<file path="src/rtl/mcs4_pkg.sv">
// Shared MCS-4 core types: address, instruction phase and PC-operation encodings.
package mcs4;

    localparam int ADDR_BITS    = 12;
    localparam int STACK_LEVELS = 4;

    typedef logic [ADDR_BITS-1:0] addr_t;

    typedef enum logic [2:0] {A1, A2, A3, M1, M2, X1, X2, X3} instr_cyc_t;

    typedef enum logic [2:0] {
        PC_HOLD,
        PC_INC,
        PC_JMP,
        PC_JMP_PAGE,
        PC_CALL,
        PC_RET
    } pc_op_t;

endpackage

</file>
<file path="src/rtl/i4004_pc_stack_ctl.sv">
// i4004 program counter and 4-level address stack; applies one PC op per instruction cycle.
// Optional sticky overflow/underflow flags via macro I4004_PC_STACK_ERR_EN.
module i4004_pc_stack_ctl
    import mcs4::*;
#(
    parameter int STACK_DEPTH = STACK_LEVELS,
    parameter int ADDR_W      = 12
) (
    input  logic              clk,
    input  logic              rst,
    input  instr_cyc_t        icyc,
    input  pc_op_t            pc_op,
    input  logic [ADDR_W-1:0] target,
    output logic [ADDR_W-1:0] pc,
    output logic [3:0]        addr_nib,
    output logic [1:0]        depth
`ifdef I4004_PC_STACK_ERR_EN
    ,
    output logic [1:0]        stack_err
`endif
);

    localparam int         PTR_W     = $clog2(STACK_DEPTH);
    localparam logic [1:0] DEPTH_MAX = 2'd3;

    logic [ADDR_W-1:0] stack [STACK_DEPTH];
    logic [PTR_W-1:0]  ptr;
    logic [PTR_W-1:0]  ptr_up;
    logic [PTR_W-1:0]  ptr_dn;
    logic [ADDR_W-1:0] inc;
    instr_cyc_t        icyc_q;
    logic              armed;
    logic              commit;

    function automatic logic [1:0] depth_push(input logic [1:0] d);
        return (d == DEPTH_MAX) ? d : d + 2'd1;
    endfunction

    function automatic logic [1:0] depth_pop(input logic [1:0] d);
        return (d == 2'd0) ? d : d - 2'd1;
    endfunction

    function automatic logic [3:0] nib_sel(input instr_cyc_t c, input logic [ADDR_W-1:0] a);
        case (c)
            A1:      return a[3:0];
            A2:      return a[7:4];
            A3:      return a[11:8];
            default: return 4'h0;
        endcase
    endfunction

    assign pc     = stack[ptr];
    assign inc    = pc + ADDR_W'(1);
    assign ptr_up = ptr + PTR_W'(1);
    assign ptr_dn = ptr - PTR_W'(1);

    // A reset mid-instruction leaves 'armed' low until the next A1, so the
    // interrupted instruction's op can never commit.
    assign commit = armed && (icyc == X3) && (icyc_q != X3);

    always_ff @(posedge clk) begin
        if (rst) begin
            for (int i = 0; i < STACK_DEPTH; i++) stack[i] <= '0;
            ptr      <= '0;
            depth    <= 2'd0;
            addr_nib <= 4'h0;
            icyc_q   <= A1;
            armed    <= 1'b0;
        end else begin
            icyc_q   <= icyc;
            addr_nib <= nib_sel(icyc, pc);
            if (icyc == A1) armed <= 1'b1;
            if (commit) begin
                case (pc_op)
                    PC_HOLD: begin
                    end
                    PC_JMP: stack[ptr] <= target;
                    PC_JMP_PAGE: stack[ptr] <= {inc[ADDR_W-1:8], target[7:0]};
                    PC_CALL: begin
                        stack[ptr]    <= inc;
                        stack[ptr_up] <= target;
                        ptr           <= ptr_up;
                        depth         <= depth_push(depth);
                    end
                    PC_RET: begin
                        ptr   <= ptr_dn;
                        depth <= depth_pop(depth);
                    end
                    default: stack[ptr] <= inc;
                endcase
            end
        end
    end

`ifdef I4004_PC_STACK_ERR_EN
    always_ff @(posedge clk) begin
        if (rst) begin
            stack_err <= 2'b00;
        end else if (commit) begin
            if (pc_op == PC_CALL && depth == DEPTH_MAX) stack_err[0] <= 1'b1;
            if (pc_op == PC_RET && depth == 2'd0) stack_err[1] <= 1'b1;
        end
    end
`endif

endmodule
</file>
<file path="config.mk">
export PLATFORM = asap7
export DESIGN_NAME = i4004_pc_stack_ctl
export DESIGN_NICKNAME = d
export VERILOG_FILES = /design/src/rtl/mcs4_pkg.sv /design/src/rtl/i4004_pc_stack_ctl.sv
export SDC_FILE = /design/constraint.sdc
export NUM_CORES = 1
export LEC_CHECK = 0
export BUFFER_PORTS_ARGS = -buffer_cell BUFx2_ASAP7_75t_R
export CORE_MARGIN = 1
export CORE_UTILIZATION = 65
export CORNER = BC
export DETAILED_ROUTE_END_ITERATION = 10
export GPL_TIMING_DRIVEN = 0
export PLACE_DENSITY = 0.84
export REMOVE_ABC_BUFFERS = 1
export SLEW_MARGIN = 10
export SYNTH_ARGS = -nofsm -noshare
export SYNTH_HDL_FRONTEND = slang
export SYNTH_SLANG_ARGS = --single-unit
</file>
<file path="constraint.sdc">
# times in ps, capacitances in fF
create_clock -name clk -period 470 [get_ports clk]
set_input_delay 94 -clock clk [delete_from_list [all_inputs] [get_ports clk]]
set_output_delay 94 -clock clk [all_outputs]
set_load 10 [all_outputs]
</file>
* Yosys cells after proc, flatten, opt, wreduce, memory -nomap -nowiden
Memory sizes are Yosys's and may differ from the RTL's. A register that Yosys moved wholly into a read port is not among the register bits. Index checks and enable logic that the tools add are counted.
Operators by class: add/subtract/negate cells 5, equality and inequality tests 11, muxes and demuxes 34, bitwise gates (word level) 3, reduce and logical (&&, ||, !) cells 11
Operators with widths (number):
- $mux 12 | 5
- $reduce_or 12->1 | 2
- $mux 1 | 20
- $add 12x1->12 const B | 1
- $mux 2 | 6
- $pmux 4 s3 | 1
- $eq 3x2->1 const B | 3
- $eq 3x3->1 const B | 3
- $pmux 2 s2 | 2
- $logic_not 3->1 | 2
- $reduce_or 5->1 | 1
- $add 2x1->2 const B | 2
- $ne 2x2->1 const B | 2
- $reduce_and 4->1 | 1
- $sub 2x1->2 const B | 2
- $eq 3x1->1 const B | 1
- $ne 3x3->1 const B | 1
- $or 1x1->1 | 3
- $eq 2x2->1 const B | 1
- $logic_and 1x1->1 | 2
- $logic_not 2->1 | 1
- $reduce_and 2->1 | 1
- $reduce_bool 2->1 | 1
Word-level totals: bits in registers 12, memory bits (writable) 48, input bits 20, output and inout port bits 18, word-level logic and storage cells 70, memories kept 1
Memories:
- stack | depth 4, width 12, read ports 1, clocked after Yosys merged registers in 1, write ports 4, RTL line i4004_pc_stack_ctl.sv:26 | logic [ADDR_W-1:0] stack [STACK_DEPTH];

* Longest topological paths before layout
Gate-level depths: netlist (run 1).
word-level depth 11, mapped depth 10, mapped depth without buffers 8

* Least setup slack after synthesis (run 1)
Ideal clock, no wire load.
path kind input to register, start input icyc[1], end memory stack[3][9], setup time 15.0 ps, arrival time 266.8 ps, required time 455.0 ps, path slack 188.2 ps, stages on the path 9, buffers on the path 2, cell sequence BUFx3 > AND2x2 > AND3x2 > AND4x1 > BUFx3 > AND2x2 > OR3x1 > OA211x2 > OA21x2
RTL lines:
- start, declared | RTL line i4004_pc_stack_ctl.sv:11 | input instr_cyc_t icyc,
- end, declared | RTL line i4004_pc_stack_ctl.sv:26

==> results of run 1 <==
## per-stage QoR
step                hold WS [ps]  power [mW]
detailed placement         39.20      0.2427
global route               41.76      0.3839
finish                     39.55      0.3769
global placement           38.07      0.2422
floorplan                  36.53      0.2311
CTS                        39.73      0.3755
## final cells by class
type                    instances  area (sq um)
clock inverters                 2        0.1458
repair buffers                 40         3.135
inverters                      56         2.493
fillers                       461         22.19
flip-flops and latches         62         18.08
multi-input cells             294         31.51
clock buffers                  13         1.356
well taps                      66         1.925
## layout by cell type, fill, tap and decap left out, types with 2 or more instances in the layout
cell,n
OR2x2_ASAP7_75t_R,12
AOI21x1_ASAP7_75t_R,5
AND4x1_ASAP7_75t_R,5
XNOR2x2_ASAP7_75t_R,4
NOR2x1_ASAP7_75t_R,20
NOR3x1_ASAP7_75t_R,5
AND2x2_ASAP7_75t_R,30
DFFHQNx1_ASAP7_75t_R,62
INVx3_ASAP7_75t_R,3
NAND3x1_ASAP7_75t_R,2
AO21x1_ASAP7_75t_R,40
XOR2x1_ASAP7_75t_R,2
OA21x2_ASAP7_75t_R,13
AO22x1_ASAP7_75t_R,6
AND5x1_ASAP7_75t_R,3
BUFx2_ASAP7_75t_R,46
AO32x1_ASAP7_75t_R,13
INVx1_ASAP7_75t_R,54
AND3x1_ASAP7_75t_R,13
OA222x2_ASAP7_75t_R,3
BUFx6f_ASAP7_75t_R,3
AOI22x1_ASAP7_75t_R,2
OA211x2_ASAP7_75t_R,28
NAND2x1_ASAP7_75t_R,30
AO221x1_ASAP7_75t_R,15
BUFx12_ASAP7_75t_R,2
BUFx4f_ASAP7_75t_R,2
AND3x2_ASAP7_75t_R,2
OR3x1_ASAP7_75t_R,18
AO222x2_ASAP7_75t_R,9
XOR2x2_ASAP7_75t_R,3
OAI21x1_ASAP7_75t_R,2
## worst max path at each step
stage | cells after the start | endpoint | startpoint | slack [ps]
after floorplan | 7 | stack[0][7] | flip-flop | 137
after global placement | 8 | stack[1][2] | rst | 96
after detailed placement | 8 | stack[1][2] | rst | 93
after CTS | 6 | pc[10] | flip-flop | 112
after global routing | 6 | pc[10] | flip-flop | 102
final | 6 | pc[10] | flip-flop | 109
## kinds of logic (layout without fill, tap and decap cells)
family                 Yosys count  in the layout  synth area share
buffers and inverters           80            111           0.08624
AO/OA/AOI/OAI                  141            141            0.3055
XOR/XNOR                         9              9           0.02714
flip-flops                      62             62            0.3332
AND/OR/NAND/NOR                144            144            0.2480
## cells in the mapped netlist (all sizes together)
cell type,number
AND5,3
OA222,3
NOR2,21
OR5,1
OR2,12
AND3,15
AND4,5
OA22,1
NAND2,31
OA211,28
OR4,1
AO221,15
AOI211,1
XNOR2,4
BUF,24
INV,56
NAND3,2
NOR3,5
AO32,13
OR3,18
AOI21,5
AO21,41
AND2,30
AOI22,2
DFFHQN,62
OA31,1
AO22,7
OA21,13
AO222,9
XOR2,5
OAI21,2
## power by group through the flow
stage,Combinational [mW],Sequential [mW],Clock [mW]
global route,0.0350,0.201,0.148
finish,0.0339,0.201,0.142
global placement,0.0330,0.209,0
detailed placement,0.0334,0.209,0
floorplan,0.0220,0.209,0
CTS,0.0334,0.201,0.141
## worst max-delay path: cells and delay by family (launching register included)
family,cells,cell delay (ps)
buf+inv,3,79
flops,1,76
compound gates,2,52
simple gates,1,7
## state kept, by name, indices dropped and copies added (netlist names), named ones only
register  flops
depth         2
icyc_q        3
ptr           2
armed         1
stack        48
addr_nib      4
## metal layers
layer  part of all wire  GRT usage  wire length [microns]
M2                 0.31     0.2852                    394
M3                 0.49     0.2520                    612
M4                 0.16    0.04213                    203
M5                0.036    0.03867                     45
M6                    0          0                      0
M7                    0          0                      0
==> results.env, run 1 <==
POST-SYNTH-TOP-AREA-CELL='DFFHQNx1_ASAP7_75t_R'
WORSTHOLDSTART='armed'
CP_SLOWEST_CELL='DFFHQNx1_ASAP7_75t_R'
FINALCRITPERIODSHARE=0.7683
FINAL.MIN_CLOCK_PERIOD_PS=361.1
OUTCOME='complete, no violations'
DETAILROUTE.VIA_COUNT=4455
ROUTE.ANTENNA.REMAINING_NETS=0
SLEW_HEADROOM=0.6771
TRACK_USAGE=0.1270
FP.DIEAREA_SQ_UM=124.0
RR_ENDPOINT='stack[0][7]'
PLACE_HPWL_MICRONS=913.5
DPL_CELL_AREA_SQ_UM=57.14
GP_ROUTABILITY_CONGESTION=0.6357
CLK_ROOT_BUFFER_CELL='BUFx2_ASAP7_75t_R'
WORSTSETUPPATHTYPE='flip-flop to output pin'
ANTENNA-DIODE-COUNT=0
PEAKVDDDROP_mV=1.554
TOTAL_WIRE_LENGTH_AFTER_DETAILED_ROUTING_MICRONS=1257
PRE_CTS_WS_PS=93.15
MAXIMUM_FANOUT_ALONG_THE_WORST_PATH=13
FP.DIEH_MICRONS=11.14
NUMBER_OF_BUFFERS_BETWEEN_CLOCK_ROOT_AND_THE_DEEPEST_SINK=2
FINAL-INSTANCE-COUNT-EXCL-FILL=533
FINAL_CORE_UTIL=0.7255
REG2REGPATHDEPTH=9
SWITCHING_PART_OF_THE_TOTAL=0.2577
WL_PER_CELL_MICRONS=2.358
FINISH.INSTANCE_AREA_SQ_UM=58.64
SYNTH_TOP_AREA_FRAC=0.3332
NETLIST-CELL-TYPE-COUNT=42
FINAL-SETUP-VIOL-COUNT=0
BOUNDARYPINS=38
DRC_ERRORS=0
PLACEDCELLCOUNT=518
ROWS=33
CRITICAL-PATH-TOP-CELL-BY-COUNT='BUFx6f_ASAP7_75t_R'
START_UTIL=0.6714
CP_SLOWEST_STAGE_DELAY_PS=76
DR.FIRST_ITER.DRC_COUNT=126
CRITICAL_PATH.CELL_CHAIN='BUFx6f -> BUFx6f -> NAND2x1 -> OA211x2 -> AO21x1 -> BUFx2'
FINAL_NETS=483
POST_CTS_RESIZE_COUNT=0
TOTALNEGATIVESETUPSLACK_PS=0
CTS_TREE='built'
GRT.OVERFLOW.TOTAL=0
DRT-VIAS-PER-INSTANCE=8.358
FIN_WORST_SKEW_PS=3.933
MIN_PATH_CELLS=1
WORSTSETUPENDPOINTTYPE='output pin'
INTERNAL_POWER_mW=0.2797
BUFFER_PORTS.INSERTED=37
GRT_START_MAX_NET_PINS=15
YOSYS_REGISTER_BITS=62
SYNTH.CELL_AREA_SQ_UM=54.27
FIRST_GLOBAL_VIAS=3934
CTS.REPAIR_TIMING.SETUP_BUFFER_COUNT=0
DRIVE_GT1_FRAC=0.3576
CLOCK_LATENCY_PS=47
SEQ_POWER_SHARE=0.534
DRT_PRE_ANTENNA_ITERS=4
LAYOUT-AREA-OVERHEAD-VS-SYNTH_PCT=8.060
SYNTH_SEQ_AREA_SHARE=0.3332
WORST_EP_ARRIVAL_TIME_PS=267
CLOCK_POWER_SHARE=0.376
REGTOREGSETUPSLACK_PS=162
START_KIND='flip-flop'
FMAXACHIEVABLE_GHz=2.769
POST-ROUTE-WORST-SETUP-SLACK_PS=108.9
CLK_PIN_SLEW_WORST_PATHS_PS=23
POWER_SWITCHING_mW=0.09715
GRT_SETUP_UNREPAIRED='no'
CTS.SINK_COUNT=62
CTSHOLDBUFFERS=0
FINAL-MAX-SLEW-VIOLATION-COUNT=0
COMB_POWER_SHARE=0.090
LEAKAGEPOWER_nW=39.92
SYN_AVG_CELL_AREA_SQ_UM=0.1245
YS.WARNINGS.COUNT=1
GRT_PASS1_WL_MICRONS=1943
POWER-PER-CELL-AREA_mW_PER_MM2=6428
CP_DATA_REQUIRED_TIME_PS=376
SYN_INST=436
DRV.MAX_CAP_VIOLATION_COUNT=0
SYNTH_TOP_CELLS_BY_AREA='DFFHQNx1_ASAP7_75t_R 33%, AO21x1_ASAP7_75t_R 6.4%, OA211x2_ASAP7_75t_R 6.0%'
TIMING.FINAL.HOLD_VIOLATIONS=0
HOLDCRITPATHCLASS='flip-flop to flip-flop'
CORE_REGION_AREA_SQ_UM=80.83
HOLD_PATH_END='armed'
FP.DIEW_MICRONS=11.14
CTS_BUFFERS=9
WORST_PIN_SLEW_PS=103.3
CTS.HTREE.LEVELS=3
No activity file was read; power rests on OpenSTA's default activity.
==> run 2, diff against run 1 <==
--- a/config.mk
+++ b/config.mk
@@ -7,11 +7,11 @@
 export LEC_CHECK = 0
 export BUFFER_PORTS_ARGS = -buffer_cell BUFx2_ASAP7_75t_R
 export CORE_MARGIN = 1
-export CORE_UTILIZATION = 65
+export CORE_UTILIZATION = 60
 export CORNER = BC
 export DETAILED_ROUTE_END_ITERATION = 10
 export GPL_TIMING_DRIVEN = 0
-export PLACE_DENSITY = 0.84
+export PLACE_DENSITY = 0.78
 export REMOVE_ABC_BUFFERS = 1
 export SLEW_MARGIN = 10
 export SYNTH_ARGS = -nofsm -noshare
==> constraint.sdc (replaced) <==
# times in ps, capacitances in fF
create_clock -name clk -period 380 [get_ports clk]
set_input_delay 76 -clock clk [delete_from_list [all_inputs] [get_ports clk]]
set_output_delay 76 -clock clk [all_outputs]
set_load 10 [all_outputs]
==> run 2 against run 1 <==
  * Global-route usage decreased by 0.90 points
  * Clock-buffer cell count increased by 2
  * Clock power increased by 46%
  * Total power grew 32%
  * Worst setup slack worse by 70 ps
  * Register-to-register slack got worse by 82 ps
  * Via count shrank 2.5%
  * Cell count is 0.38% higher
  * Utilization decreased by 4.4 points
  * Final area is 0.85% higher
  * Largest cell class unchanged
==> results.env, run 2 (synthesized netlist as in run 1, its figures left out) <==
OUTCOME='complete, no violations'  # unchanged
CLOCK_LATENCY_PS=47  # about the same
TOTAL_WIRE_LENGTH_AFTER_DETAILED_ROUTING_MICRONS=1308  # was 1257 microns
POST_CTS_RESIZE_COUNT=0  # unchanged
HOLDCRITPATHCLASS='flip-flop to flip-flop'  # unchanged
WORST_PIN_SLEW_PS=102.6  # was 103.3 ps
GP_ROUTABILITY_CONGESTION=0.6152  # was 0.6357
LARGEST_REG_FLOPS=48  # unchanged
DRT_PRE_ANTENNA_ITERS=4  # unchanged
FINAL-INSTANCE-COUNT-EXCL-FILL=535  # was 533
DRT-VIAS-PER-INSTANCE=8.116  # was 8.358
WORSTSETUPPATHTYPE='flip-flop to output pin'  # unchanged
CTS_BUFFERS=9  # unchanged
SWITCHING_PART_OF_THE_TOTAL=0.2448  # was 0.2577
START_KIND='flip-flop'  # unchanged
LEAKAGEPOWER_nW=40.60  # was 39.92 nW
CTS_TREE='built'  # unchanged
PLACEDCELLCOUNT=519  # was 518
GRT.OVERFLOW.TOTAL=0  # unchanged
FINAL_NETS=482  # was 483
FP.DIEH_MICRONS=11.51  # was 11.14 microns
WL_PER_CELL_MICRONS=2.445  # was 2.358 microns
LAYOUT-AREA-OVERHEAD-VS-SYNTH_PCT=8.973  # was 8.060%
GRT_SETUP_UNREPAIRED='no'  # unchanged
CTSHOLDBUFFERS=0  # unchanged
ANTENNA-DIODE-COUNT=0  # unchanged
POWER-PER-CELL-AREA_mW_PER_MM2=8438  # was 6428 mW/mm^2
POWER_SWITCHING_mW=0.1222  # was 0.09715 mW
CLK_PIN_SLEW_WORST_PATHS_PS=23  # about the same
PLACE_HPWL_MICRONS=925.9  # was 913.5 microns
CLOCK_POWER_SHARE=0.417  # was 0.376
DETAILROUTE.VIA_COUNT=4342  # was 4455
PEAKVDDDROP_mV=3.233  # was 1.554 mV
GRT_PASS1_WL_MICRONS=1973  # was 1943 microns
NUMBER_OF_BUFFERS_BETWEEN_CLOCK_ROOT_AND_THE_DEEPEST_SINK=2  # unchanged
INTERNAL_POWER_mW=0.3768  # was 0.2797 mW
GRT_START_MAX_NET_PINS=21  # was 15
TRACK_USAGE=0.1180  # was 0.1270
CORE_REGION_AREA_SQ_UM=86.75  # was 80.83 sq um
BUFFER_PORTS.INSERTED=37  # unchanged
DRIVE_GT1_FRAC=0.3576  # unchanged
POST-ROUTE-WORST-SETUP-SLACK_PS=38.73  # was 108.9 ps
TIMING.FINAL.HOLD_VIOLATIONS=0  # unchanged
FP.DIEW_MICRONS=11.51  # was 11.14 microns
FIN_WORST_SKEW_PS=4.151  # was 3.933 ps
COMMONEST_CELLS_AFTER_ROUTING_FILL_AND_TAPS_ASIDE='62 x DFFHQNx1_ASAP7_75t_R, 54 x INVx1_ASAP7_75t_R, 49 x BUFx2_ASAP7_75t_R'  # was 62 x DFFHQNx1_ASAP7_75t_R, 54 x INVx1_ASAP7_75t_R, 46 x BUFx2_ASAP7_75t_R
FMAXACHIEVABLE_GHz=2.930
SEQ_POWER_SHARE=0.499  # was 0.534
TOTALNEGATIVESETUPSLACK_PS=0  # unchanged
WORSTSETUPENDPOINTTYPE='output pin'  # unchanged
BOUNDARYPINS=38  # unchanged
COMB_POWER_SHARE=0.085  # was 0.090
REGMOSTFLOPS='stack'  # unchanged
CTS.HTREE.LEVELS=3  # unchanged
FINAL.MIN_CLOCK_PERIOD_PS=341.3
FIRST_GLOBAL_VIAS=3854  # was 3934
FINAL-SETUP-VIOL-COUNT=0  # unchanged
LAYOUT_COMMONEST_CELL='DFFHQNx1_ASAP7_75t_R'  # unchanged
CP_DATA_REQUIRED_TIME_PS=304  # was 376 ps
TOTAL_POWER_mW=0.4990  # was 0.3769 mW
START_UTIL=0.6255  # was 0.6714
FINALCRITPERIODSHARE=0.8981
MAXIMUM_FANOUT_ALONG_THE_WORST_PATH=20  # was 13
ROWS=34  # was 33
TOP_REGS='stack x48, addr_nib x4, icyc_q x3'  # unchanged
SLEW_HEADROOM=0.6795  # was 0.6771
TIMING.HOLD.WS_PS=40.38  # was 39.55 ps
PRE_CTS_WS_PS=26.01  # was 93.15 ps
WORST_EP_ARRIVAL_TIME_PS=265  # was 267 ps
CLK_ROOT_BUFFER_CELL='BUFx2_ASAP7_75t_R'  # unchanged
CTS.REPAIR_TIMING.SETUP_BUFFER_COUNT=0  # unchanged
DRV.MAX_CAP_VIOLATION_COUNT=0  # unchanged
DRC_ERRORS=0  # unchanged
FP.DIEAREA_SQ_UM=132.5  # was 124.0 sq um
DR.FIRST_ITER.DRC_COUNT=149  # was 126
ROUTE.ANTENNA.REMAINING_NETS=0  # unchanged
CTS.SINK_COUNT=62  # unchanged
FINAL-MAX-SLEW-VIOLATION-COUNT=0  # unchanged
## run 2: worst paths after layout
kind	cells after the start	startpoint	endpoint	slack [ps]
max	6	flip-flop	pc[10]	39
min	1	armed	armed	40
max reg2reg	9	flip-flop	stack[0][7]	79
min reg2reg	1	armed	armed	40
## run 2: critical path, cell delays in order (launching register included)
cell	delay, ps
DFFHQNx1_ASAP7_75t_R	76
BUFx12f_ASAP7_75t_R	27
BUFx12f_ASAP7_75t_R	17
NAND2x1_ASAP7_75t_R	7
OA211x2_ASAP7_75t_R	25
AO21x1_ASAP7_75t_R	26
BUFx2_ASAP7_75t_R	31
## run 2: power groups by stage
stage	sequential, mW	clock (mW)	combinational, mW
final	0.249	0.208	0.0422
after global routing	0.249	0.215	0.0435
after CTS	0.249	0.206	0.0416
after detailed placement	0.259	0	0.0414
after global placement	0.259	0	0.0409
after floorplan	0.259	0	0.0271
## run 2: through the flow
step                area (sq um)  utilization
floorplan                  52.08            -
finish                     59.14       0.6817
global route               59.14       0.6817
global placement           56.76       0.6543
CTS                        59.14       0.6817
detailed placement         57.28       0.6603
## run 2: final cells by class
class,count,area [sq um]
Tap cell,68,1.983
Clock inverter,1,0.07290
Fill cell,484,27.61
Inverter,56,2.493
Timing Repair Buffer,39,3.222
Clock buffer,15,1.779
Multi-Input combinational cell,294,31.51
Sequential cell,62,18.08
## run 2: metal layers
| layer | routed length [microns] | GRT usage |
|---|---|---|
| M5 | 54 | 0.04451 |
| M3 | 613 | 0.2281 |
| M4 | 177 | 0.03407 |
| M2 | 463 | 0.2717 |
| M6 | 0 | 0 |
| M7 | 0 | 0 |
==> run 3, diff against run 2 <==
--- a/config.mk
+++ b/config.mk
@@ -6,6 +6,7 @@
 export NUM_CORES = 1
 export LEC_CHECK = 0
 export BUFFER_PORTS_ARGS = -buffer_cell BUFx2_ASAP7_75t_R
+export CORE_ASPECT_RATIO = 0.8
 export CORE_MARGIN = 1
 export CORE_UTILIZATION = 60
 export CORNER = BC
==> run 3 against run 2 <==
  * Die area is 0.18% higher
  * Via count is 0.16% lower
  * Final area decreased by 1.1%
  * Clock power is 21% lower
  * Flip-flop and latch count unchanged
  * Total power is 8.7% lower
  * Clock skew is 0.97 ps lower
  * Sequential power hardly changed
  * Cell count down 1.5%
  * First-iteration DRC count shrank 11%
  * Global-route usage about the same
  * Sequential share of layout area increased by 0.35 points
  * Critical path type unchanged
==> results.env, run 3 (synthesized netlist as in run 1, its figures left out) <==
REG2REGPATHDEPTH=8  # was 9
TRACK_USAGE=0.1179  # was 0.1180
DRIVE_GT1_FRAC=0.3548  # was 0.3576
ROWS=31  # was 34
PEAKVDDDROP_mV=2.894  # was 3.233 mV
DRC_ERRORS=0  # unchanged
OUTCOME='complete, no violations'  # unchanged
CLK_PIN_SLEW_WORST_PATHS_PS=21  # was 23 ps
ANTENNA-DIODE-COUNT=0  # unchanged
CTS_TREE='built'  # unchanged
CRITICAL_PATH.CELL_CHAIN='BUFx12 -> NAND2x1 -> OA211x2 -> OR2x2 -> BUFx2'  # was BUFx12f -> BUFx12f -> NAND2x1 -> OA211x2 -> AO21x1 -> BUFx2
HOLDCRITPATHCLASS='flip-flop to flip-flop'  # unchanged
ROUTE.ANTENNA.REMAINING_NETS=0  # unchanged
WORST_PIN_SLEW_PS=106.6  # was 102.6 ps
REGMOSTFLOPS='stack'  # unchanged
TOTAL_WIRE_LENGTH_AFTER_DETAILED_ROUTING_MICRONS=1262  # was 1308 microns
FMAXACHIEVABLE_GHz=2.955  # was 2.930 GHz
START_UTIL=0.6126  # was 0.6255
GRT_PASS1_WL_MICRONS=1960  # was 1973 microns
MIN_PATH_CELLS=1  # unchanged
RR_ENDPOINT='stack[0][7]'  # unchanged
CLOCK_LATENCY_PS=46  # was 47 ps
LAYOUT_COMMONEST_CELL='DFFHQNx1_ASAP7_75t_R'  # unchanged
REGTOREGSETUPSLACK_PS=75  # was 79 ps
CTSHOLDBUFFERS=0  # unchanged
FINALCRITPERIODSHARE=0.8905  # was 0.8981
CTS.SINK_COUNT=62  # unchanged
PLACE_HPWL_MICRONS=928  # was 925.9 microns
CP_DATA_REQUIRED_TIME_PS=304  # about the same
GRT_SETUP_UNREPAIRED='no'  # unchanged
CTS_BUFFERS=9  # unchanged
LAYOUT-AREA-OVERHEAD-VS-SYNTH_PCT=7.737  # was 8.973%
BOUNDARYPINS=38  # unchanged
COMMONEST_CELLS_AFTER_ROUTING_FILL_AND_TAPS_ASIDE='62 x DFFHQNx1_ASAP7_75t_R, 54 x INVx1_ASAP7_75t_R, 48 x BUFx2_ASAP7_75t_R'  # was 62 x DFFHQNx1_ASAP7_75t_R, 54 x INVx1_ASAP7_75t_R, 49 x BUFx2_ASAP7_75t_R
DRT-VIAS-PER-INSTANCE=8.226  # was 8.116
TOP_REGS='stack x48, addr_nib x4, icyc_q x3'  # unchanged
DR.FIRST_ITER.DRC_COUNT=132  # was 149
CORE_REGION_AREA_SQ_UM=88.59  # was 86.75 sq um
WORSTSETUPPATHTYPE='flip-flop to output pin'  # unchanged
WL_PER_CELL_MICRONS=2.395  # was 2.445 microns
TOTAL_POWER_mW=0.4555  # was 0.4990 mW
CLK_ROOT_BUFFER_CELL='BUFx2_ASAP7_75t_R'  # unchanged
FINAL.MIN_CLOCK_PERIOD_PS=338.4  # was 341.3 ps
FP.DIEW_MICRONS=12.63  # was 11.51 microns
LEAKAGEPOWER_nW=40.10  # was 40.60 nW
DRV.MAX_CAP_VIOLATION_COUNT=0  # unchanged
WORSTSETUPENDPOINTTYPE='output pin'  # unchanged
NUMBER_OF_BUFFERS_BETWEEN_CLOCK_ROOT_AND_THE_DEEPEST_SINK=2  # unchanged
CTS.REPAIR_TIMING.SETUP_BUFFER_COUNT=0  # unchanged
WORST_EP_ARRIVAL_TIME_PS=262  # was 265 ps
HOLD_PATH_END='armed'  # unchanged
TIMING.FINAL.HOLD_VIOLATIONS=0  # unchanged
SLEW_HEADROOM=0.6668  # was 0.6795
FIN_WORST_SKEW_PS=3.183  # was 4.151 ps
PLACEDCELLCOUNT=513  # was 519
MAXIMUM_FANOUT_ALONG_THE_WORST_PATH=17  # was 20
FINAL-INSTANCE-COUNT-EXCL-FILL=527  # was 535
N_FILL_CELL=467  # was 484
POST_CTS_RESIZE_COUNT=0  # unchanged
FP.DIEAREA_SQ_UM=132.7  # was 132.5 sq um
CP_SLOWEST_STAGE_DELAY_PS=82  # was 76 ps
BUFFER_PORTS.INSERTED=37  # unchanged
FINAL-SETUP-VIOL-COUNT=0  # unchanged
LARGEST_REG_FLOPS=48  # unchanged
GP_ROUTABILITY_CONGESTION=0.6481  # was 0.6152
FINAL_NETS=482  # unchanged
DETAILROUTE.VIA_COUNT=4335  # was 4342
WORSTHOLDSTART='armed'  # unchanged
START_KIND='flip-flop'  # unchanged
DRT_PRE_ANTENNA_ITERS=4  # unchanged
CP_SLOWEST_CELL='DFFHQNx1_ASAP7_75t_R'  # unchanged
FP.DIEH_MICRONS=10.51  # was 11.51 microns
FINAL-MAX-SLEW-VIOLATION-COUNT=0  # unchanged
FIRST_GLOBAL_VIAS=3845  # was 3854
POWER-PER-CELL-AREA_mW_PER_MM2=7792  # was 8438 mW/mm^2
GRT_START_MAX_NET_PINS=20  # was 21
CTS.HTREE.LEVELS=3  # unchanged
GRT.OVERFLOW.TOTAL=0  # unchanged
TOTALNEGATIVESETUPSLACK_PS=0  # unchanged
## run 3: cell count changes in the layout (fill, tap and decap cells not counted), sizes merged
cell	before	now
INV	57	56
BUF	54	53
## run 3: report_power, final
group | total, mW | internal [mW] | leakage [nW] | switching (mW)
logic | 0.0419 | 0.0170 | 28.9 | 0.0249
registers | 0.249 | 0.247 | 10.2 | 0.00189
clock network | 0.165 | 0.0796 | 1.02 | 0.0851
total | 0.456 | 0.344 | 40.1 | 0.112
## run 3: metal layers
metal / vias to the layer above / global-route usage / routed length [microns]
M2: 2264 / 0.2789 / 438
M3: 404 / 0.2243 / 587
M1: 1615 / - / -
M6: 0 / 0 / 0
M7: - / 0 / 0
M5: 0 / 0.03589 / 39
M4: 52 / 0.03557 / 196
## run 3: worst max path at each step
stage                          from          end  slack [ps]  depth (start not counted)
after global placement    flip-flop  stack[0][7]          11                          6
final                     flip-flop        pc[0]          42                          5
after global routing      flip-flop        pc[0]          35                          5
after floorplan           flip-flop  stack[0][7]          47                          7
after detailed placement        rst  stack[1][2]          26                          8
after CTS                 flip-flop        pc[0]          44                          5
## run 3: final cells by class
cell class                 instances  area [sq um]  area share
multi-input combinational        294         31.51      0.5389
sequential                        62         18.08      0.3092
timing repair buffer              39         3.193     0.05461
inverter                          56         2.493     0.04264
tap                               62         1.808     0.03092
clock buffer                      14         1.385     0.02369
## run 3: worst max-delay path: cells and delay by family (launching register included)
| kind | cells | cell delay (ps) |
|---|---|---|
| flops | 1 | 82 |
| buf+inv | 2 | 67 |
| simple gates | 2 | 32 |
| compound gates | 1 | 29 |
## run 3: through the flow
| step | hold WS [ps] | area [sq um] | worst slack [ps] | util |
|---|---|---|---|---|
| floorplan | 36.53 | 52.08 | 46.54 | - |
| global placement | 38.26 | 56.59 | 10.64 | 0.6387 |
| detailed placement | 38.90 | 57.08 | 26.05 | 0.6443 |
| CTS | 39.23 | 58.47 | 44.16 | 0.6600 |
| global route | 41.40 | 58.47 | 35.05 | 0.6600 |
| finish | 39.40 | 58.47 | 41.59 | 0.6600 |
